`config.mk`:
```
export PLATFORM = ihp-sg13g2
export DESIGN_NAME = rf_access_ctrl
export DESIGN_NICKNAME = d
export VERILOG_FILES = /design/src/rtl/rf_access_ctrl.sv
export SDC_FILE = /design/constraint.sdc
export NUM_CORES = 1
export LEC_CHECK = 0
export ABC_AREA = 1
export BUFFER_PORTS_ARGS = -buffer_cell sg13g2_buf_2
export CAP_MARGIN = 20
export CELL_PAD_IN_SITES_DETAIL_PLACEMENT = 1
export CELL_PAD_IN_SITES_GLOBAL_PLACEMENT = 2
export CORE_MARGIN = 20
export CORE_UTILIZATION = 25
export DETAILED_ROUTE_END_ITERATION = 8
export GPL_TIMING_DRIVEN = 0
export PLACE_DENSITY_LB_ADDON = 0.1
export REMOVE_ABC_BUFFERS = 1
export SYNTH_ARGS = -nofsm -noshare
export SYNTH_HDL_FRONTEND = slang
export SYNTH_SLANG_ARGS = --single-unit
```
`constraint.sdc`:
```
create_clock -name CLK -period 0.8 [get_ports CLK]
set_input_delay 0.08 -clock CLK [delete_from_list [all_inputs] [get_ports CLK]]
set_output_delay 0.08 -clock CLK [all_outputs]
set_load 0.01 [all_outputs]
```
`src/rtl/rf_access_ctrl.sv`:
```
// rf_access_ctrl: initiator-side sequencer for the 32x32 dual-read register file.
// Turns single-cycle host requests (operand fetch, writeback) into the file's
// READ/WRITE handshake and captures both read ports into stable operand registers.
// Optional feature macro: RF_ZERO_REG_EN (register 0 hardwired to zero).
module rf_access_ctrl #(
    parameter int DATA_WIDTH = 32,
    parameter int ADDR_WIDTH = 5
) (
    input  logic                  CLK,
    input  logic                  RST,
    input  logic                  RD_REQ,
    input  logic                  WR_REQ,
    input  logic [ADDR_WIDTH-1:0] RS,
    input  logic [ADDR_WIDTH-1:0] RT,
    input  logic [ADDR_WIDTH-1:0] RD_ADDR,
    input  logic [DATA_WIDTH-1:0] WR_DATA,
    output logic                  BUSY,
    output logic                  OP_VALID,
    output logic [DATA_WIDTH-1:0] OP1,
    output logic [DATA_WIDTH-1:0] OP2,
    output logic                  WR_DONE,
    output logic                  RF_READ,
    output logic                  RF_WRITE,
    output logic [ADDR_WIDTH-1:0] RF_ADDR_R1,
    output logic [ADDR_WIDTH-1:0] RF_ADDR_R2,
    output logic [ADDR_WIDTH-1:0] RF_ADDR_W,
    output logic [DATA_WIDTH-1:0] RF_DATA_W,
    input  logic [DATA_WIDTH-1:0] RF_DATA_R1,
    input  logic [DATA_WIDTH-1:0] RF_DATA_R2
);

    typedef enum logic [1:0] {
        S_IDLE       = 2'd0,
        S_WR_ISSUE   = 2'd1,
        S_RD_ISSUE   = 2'd2,
        S_RD_CAPTURE = 2'd3
    } state_t;

    localparam logic [ADDR_WIDTH-1:0] ZERO_ADDR = {ADDR_WIDTH{1'b0}};
    localparam logic [DATA_WIDTH-1:0] ZERO_DATA = {DATA_WIDTH{1'b0}};

    state_t                r_state;
    state_t                w_state_next;
    logic                  r_pend;
    logic                  w_pend_next;
    logic                  r_busy;
    logic                  w_busy_next;
    logic                  r_op_valid;
    logic                  w_op_valid_next;
    logic                  r_wr_done;
    logic                  w_wr_done_next;
    logic                  r_rf_read;
    logic                  w_rf_read_next;
    logic                  r_rf_write;
    logic                  w_rf_write_next;
    logic [DATA_WIDTH-1:0] r_op1;
    logic [DATA_WIDTH-1:0] w_op1_next;
    logic [DATA_WIDTH-1:0] r_op2;
    logic [DATA_WIDTH-1:0] w_op2_next;
    logic [ADDR_WIDTH-1:0] r_addr_r1;
    logic [ADDR_WIDTH-1:0] w_addr_r1_next;
    logic [ADDR_WIDTH-1:0] r_addr_r2;
    logic [ADDR_WIDTH-1:0] w_addr_r2_next;
    logic [ADDR_WIDTH-1:0] r_addr_w;
    logic [ADDR_WIDTH-1:0] w_addr_w_next;
    logic [DATA_WIDTH-1:0] r_data_w;
    logic [DATA_WIDTH-1:0] w_data_w_next;

    // Whether an accepted write actually reaches the file, and what a capture
    // stores; register 0 is forced to zero only when the feature is built in.
    logic                  w_wr_effective;
    logic [DATA_WIDTH-1:0] w_op1_cap;
    logic [DATA_WIDTH-1:0] w_op2_cap;

`ifdef RF_ZERO_REG_EN
    assign w_wr_effective = (RD_ADDR != ZERO_ADDR);
    assign w_op1_cap      = (r_addr_r1 == ZERO_ADDR) ? ZERO_DATA : RF_DATA_R1;
    assign w_op2_cap      = (r_addr_r2 == ZERO_ADDR) ? ZERO_DATA : RF_DATA_R2;
`else
    assign w_wr_effective = 1'b1;
    assign w_op1_cap      = RF_DATA_R1;
    assign w_op2_cap      = RF_DATA_R2;
`endif

    // Next-state, request sampling and registered-output decode.
    always_comb begin
        w_state_next    = r_state;
        w_pend_next     = r_pend;
        w_op_valid_next = 1'b0;
        w_wr_done_next  = 1'b0;
        w_rf_write_next = 1'b0;
        w_op1_next      = r_op1;
        w_op2_next      = r_op2;
        w_addr_r1_next  = r_addr_r1;
        w_addr_r2_next  = r_addr_r2;
        w_addr_w_next   = r_addr_w;
        w_data_w_next   = r_data_w;

        case (r_state)
            S_IDLE: begin
                // A write always goes first; a simultaneous read waits behind it.
                if (WR_REQ) begin
                    w_state_next    = S_WR_ISSUE;
                    w_pend_next     = RD_REQ;
                    w_rf_write_next = w_wr_effective;
                end else if (RD_REQ) begin
                    w_state_next = S_RD_ISSUE;
                    w_pend_next  = 1'b0;
                end else begin
                    w_state_next = S_IDLE;
                end
                if (WR_REQ || RD_REQ) begin
                    w_addr_r1_next = RS;
                    w_addr_r2_next = RT;
                    w_addr_w_next  = RD_ADDR;
                    w_data_w_next  = WR_DATA;
                end else begin
                    w_addr_r1_next = r_addr_r1;
                    w_addr_r2_next = r_addr_r2;
                    w_addr_w_next  = r_addr_w;
                    w_data_w_next  = r_data_w;
                end
            end
            S_WR_ISSUE: begin
                w_wr_done_next = 1'b1;
                if (r_pend) begin
                    w_state_next = S_RD_ISSUE;
                    w_pend_next  = 1'b0;
                end else begin
                    w_state_next = S_IDLE;
                end
            end
            S_RD_ISSUE: begin
                w_state_next = S_RD_CAPTURE;
            end
            S_RD_CAPTURE: begin
                w_state_next    = S_IDLE;
                w_op_valid_next = 1'b1;
                w_op1_next      = w_op1_cap;
                w_op2_next      = w_op2_cap;
            end
            default: begin
                w_state_next = S_IDLE;
                w_pend_next  = 1'b0;
            end
        endcase

        // READ is a pure function of the upcoming state, so it can never
        // coincide with WRITE (which is only set on entry to WR_ISSUE).
        w_busy_next    = (w_state_next != S_IDLE);
        w_rf_read_next = (w_state_next == S_RD_ISSUE) || (w_state_next == S_RD_CAPTURE);
    end

    // State and output registers; reset aborts any operation without a pulse.
    always_ff @(posedge CLK or negedge RST) begin
        if (!RST) begin
            r_state    <= S_IDLE;
            r_pend     <= 1'b0;
            r_busy     <= 1'b0;
            r_op_valid <= 1'b0;
            r_wr_done  <= 1'b0;
            r_rf_read  <= 1'b0;
            r_rf_write <= 1'b0;
            r_op1      <= ZERO_DATA;
            r_op2      <= ZERO_DATA;
            r_addr_r1  <= ZERO_ADDR;
            r_addr_r2  <= ZERO_ADDR;
            r_addr_w   <= ZERO_ADDR;
            r_data_w   <= ZERO_DATA;
        end else begin
            r_state    <= w_state_next;
            r_pend     <= w_pend_next;
            r_busy     <= w_busy_next;
            r_op_valid <= w_op_valid_next;
            r_wr_done  <= w_wr_done_next;
            r_rf_read  <= w_rf_read_next;
            r_rf_write <= w_rf_write_next;
            r_op1      <= w_op1_next;
            r_op2      <= w_op2_next;
            r_addr_r1  <= w_addr_r1_next;
            r_addr_r2  <= w_addr_r2_next;
            r_addr_w   <= w_addr_w_next;
            r_data_w   <= w_data_w_next;
        end
    end

    assign BUSY       = r_busy;
    assign OP_VALID   = r_op_valid;
    assign OP1        = r_op1;
    assign OP2        = r_op2;
    assign WR_DONE    = r_wr_done;
    assign RF_READ    = r_rf_read;
    assign RF_WRITE   = r_rf_write;
    assign RF_ADDR_R1 = r_addr_r1;
    assign RF_ADDR_R2 = r_addr_r2;
    assign RF_ADDR_W  = r_addr_w;
    assign RF_DATA_W  = r_data_w;

endmodule

```
Word level (Yosys, flattened, before mapping). Index checks and enable logic that the tools add are counted.

Register bits after elaboration: 119. Bits of input ports: 115. Logic and storage cells: 37.

Eq/ne operators: 6. Mux-type cells: 11. Reductions and logical operators: 7.

Operators by type and width (count): $eq 2x2->1 const B (4); $pmux 2 s4 (1); $mux 1 (6); $mux 2 (3); $reduce_and 2->1 (2); $reduce_bool 2->1 (2); $ne 3x3->1 const B (1); $eq 2x1->1 const B (1); $logic_not 2->1 (1); $logic_or 1x1->1 (2); $pmux 1 s2 (1).

Logic depth before layout (Yosys ltp).
Depth after elaboration: 5. Mapped depth: 7.

Worst setup path after synthesis. No wires, ideal clock.

Kind: reg-to-reg. Start: register, netlist name RF_READ. End: register r_addr_r1[0], in the netlist RF_ADDR_R1[0]. Library setup time: 0.118 ns. Arrival time: 0.680 ns. Data required time: 0.682 ns. Setup slack: 0.001 ns. Stages on the path, launching flop included: 6. Period minus slack after synthesis: 0.799 ns. Cells stage by stage: dfrbpq_1 nor2_2 buf_4 buf_2 nand3_1 nand2_1.

RTL lines: to (signal assigned) (line 180) `r_addr_r1 <= w_addr_r1_next;`; to (decl) (line 60) `logic [ADDR_WIDTH-1:0] r_addr_r1;`.

==> results.cfg <==
[timing]
final-max-slew-violation-count = 0
timing.slew.headroom_pct = 89.51
final.period_utilization_pct = 118.0
worstMarginPinSlew_ps = 263.1
setup_violations = 108
drv_fanout = 1
skew_ps = 6.532
setup_slack_ps = -144.2
rsz0062_at_grt = true
fin_setup_tns_ps = -12330
fmax_ghz = 1.059
timing.final.hold_violations = 0
period_minus_slack_ps = 944.2

[logic_synthesis]
synth.avg_cell_area_sq_um = 17.34
yosysWarnings = 1
synthCells = 506
seq_area_frac_synth_pct = 65.88
synth_area_sq_um = 8774
ys_seq_elements = 118
synth_cell_type_count = 14

[cts]
numCtsBuffers = 49
clk_pin_slew_ps = 20
clock_sinks = 118
clock_latency_ps = 370
htreeDepth = 5
clock-root-buffer = buf_8
cts_tree = done
clk_path_buf_depth = 3

[floorplan]
dieArea_sq_um = 51690
die_width_um = 227.3
core_area_sq_um = 33880
fp.dieH_um = 227.3
taps = 0
rows = 48
io_pins = 231
start_util_pct = 25.90

[drt]
ant_nets = 0
viasPerCell = 4.948
metal4WireLength_um = 73
drc = 0
route.metal3.wl_mm = 12.65
wl_per_cell_um = 29.05
wl_metal2_mm = 15.37
vias = 4785
firstDrtPassIters = 4
drtIter0Drc = 132
wirelength_mm = 28.09

[final_layout]
antenna_cells = 0
n_fill_cell = 2194
final_cell_mix = buf_2 (242), dfrbpq_1 (115), dlygate4sd3_1 (114)
drive_gt1_share_pct = 45.50
postLayoutCoreUtil_pct = 48.43
syn2layout_area_growth_pct = 86.99
fin_cells = 967
final_common_cell = buf_2
layout.nets = 1074
final_area_sq_um = 16410

[power]
power.leakage_nw = 1192
ir_drop_mv = 42.10
p_per_area_nw_per_um2 = 1972

[placed_design]
pre_cts_ws_ps = -654.9
dpl.cell_count = 773
place_area_sq_um = 11030
hpwl_mm = 20.30
gp_congestion = 0.5771
portBuffers = 230

[global_routing]
grt_pass1_vias = 5565
grt_first_pass_wirelength_mm = 41.37
antenna_found_initial = 0
track_usage_pct = 7.189
grt_max_degree = 17
grt.overflow.total = 0

[worst_setup_path]
slowest_delay_ps = 200
crit_arrival_ps = 1190
cp_data_required_time_ps = 1050
criticalPathCategory = reg -> reg
crit_top_cell = nand2_2
critPathTopFamily = buffers and inverters
crit_fanout = 8
crit_chain = nor2_2 > buf_8 > buf_16 > nand2_2 > buf_8 > buf_16 > nand2_2 > nand2_2
cp.buffers_inverters = 4
startpoint_type = flop
end_kind = flop
crit_slowest_cell = dfrbpq_2

[worst_hold_path]
hold_class = in -> reg

[run_status]
violations = fanout limit, setup timing
status = finished with violations

[flow_run]
cap_violations = 0
[cells by family after synthesis]
family | Yosys count | share of synthesized area (%)
simple gates | 221 | 19.31
flops | 118 | 65.88
buf+inv | 101 | 7.982
compound gates | 66 | 6.824
[layer usage]
metal	GRT usage [%]	share of wire [%]
Metal2	17.89	55
Metal3	11.56	45
Metal4	0	0.26
Metal5	0	0
[power breakdown]
group	switching [mW]	internal [mW]
clock network	2.36	5.95
registers	1.02	12.0
logic	4.74	6.30
[registers in the layout (all words and copies together) (netlist names)]
name / cells
WR_DONE: 1
RF_DATA_W: 32
RF_WRITE: 1
r_state: 1
r_pend: 1
RF_ADDR_R1: 5
RF_READ: 1
OP_VALID: 1
RF_ADDR_W: 5
RF_ADDR_R2: 5
BUSY: 1
OP2: 32
OP1: 32
[cell usage after synthesis, drive strengths merged]
cell	n	area share [%]
nor2	2	0.21
buf	29	3.5
nand2	171	14
a21oi	1	0.10
inv	72	4.5
o21ai	65	6.7
dfrbpq	118	66
nand3	47	4.9
nor3	1	0.10
[through the flow]
step,hold WS (ps),power (mW)
floorplan,176.2,15.17
global placement,256.2,17.42
detailed placement,258.3,19.56
CTS,177.2,31.95
global route,212.1,33.98
finish,176.7,32.36
[final timing paths]
path	startpoint	endpoint	slack, ps	depth (start not counted)
worst max-delay path	RF_READ	RF_ADDR_R1[2]	-140	8
worst min-delay path	WR_REQ	RF_DATA_W[14]	180	6
worst max register to register	RF_READ	RF_ADDR_R1[2]	-140	8
worst min register to register	RF_ADDR_R1[3]	RF_ADDR_R1[3]	280	2
max in group asynchronous	RST	RF_ADDR_R1[3]	90	5
min in group asynchronous	RST	OP2[31]	300	3
[worst register-to-register path, stage by stage, from the launching register on]
cell,delay [ps]
dfrbpq_2,200
nor2_2,110
buf_8,100
buf_16,60
nand2_2,80
buf_8,130
buf_16,90
nand2_2,30
nand2_2,40
[layout make-up]
cell class | instances | area [sq um] | area share (%)
clock inverter | 10 | 54.43 | 0.3317
inverter | 72 | 395.5 | 2.411
clock buffer | 49 | 1504 | 9.167
multi-input combinational | 287 | 2638 | 16.08
timing repair buffer | 431 | 6029 | 36.75
sequential | 118 | 5786 | 35.26
[timing repair]
action,4_1_cts,5_1_grt
endpoints found under the setup margin,139,113
gates resized for setup,193,81
setup buffers,22,10
pin swaps,8,16
hold endpoints to repair,116,0
hold buffers,114,0
No activity file was read; power rests on OpenSTA's default activity.
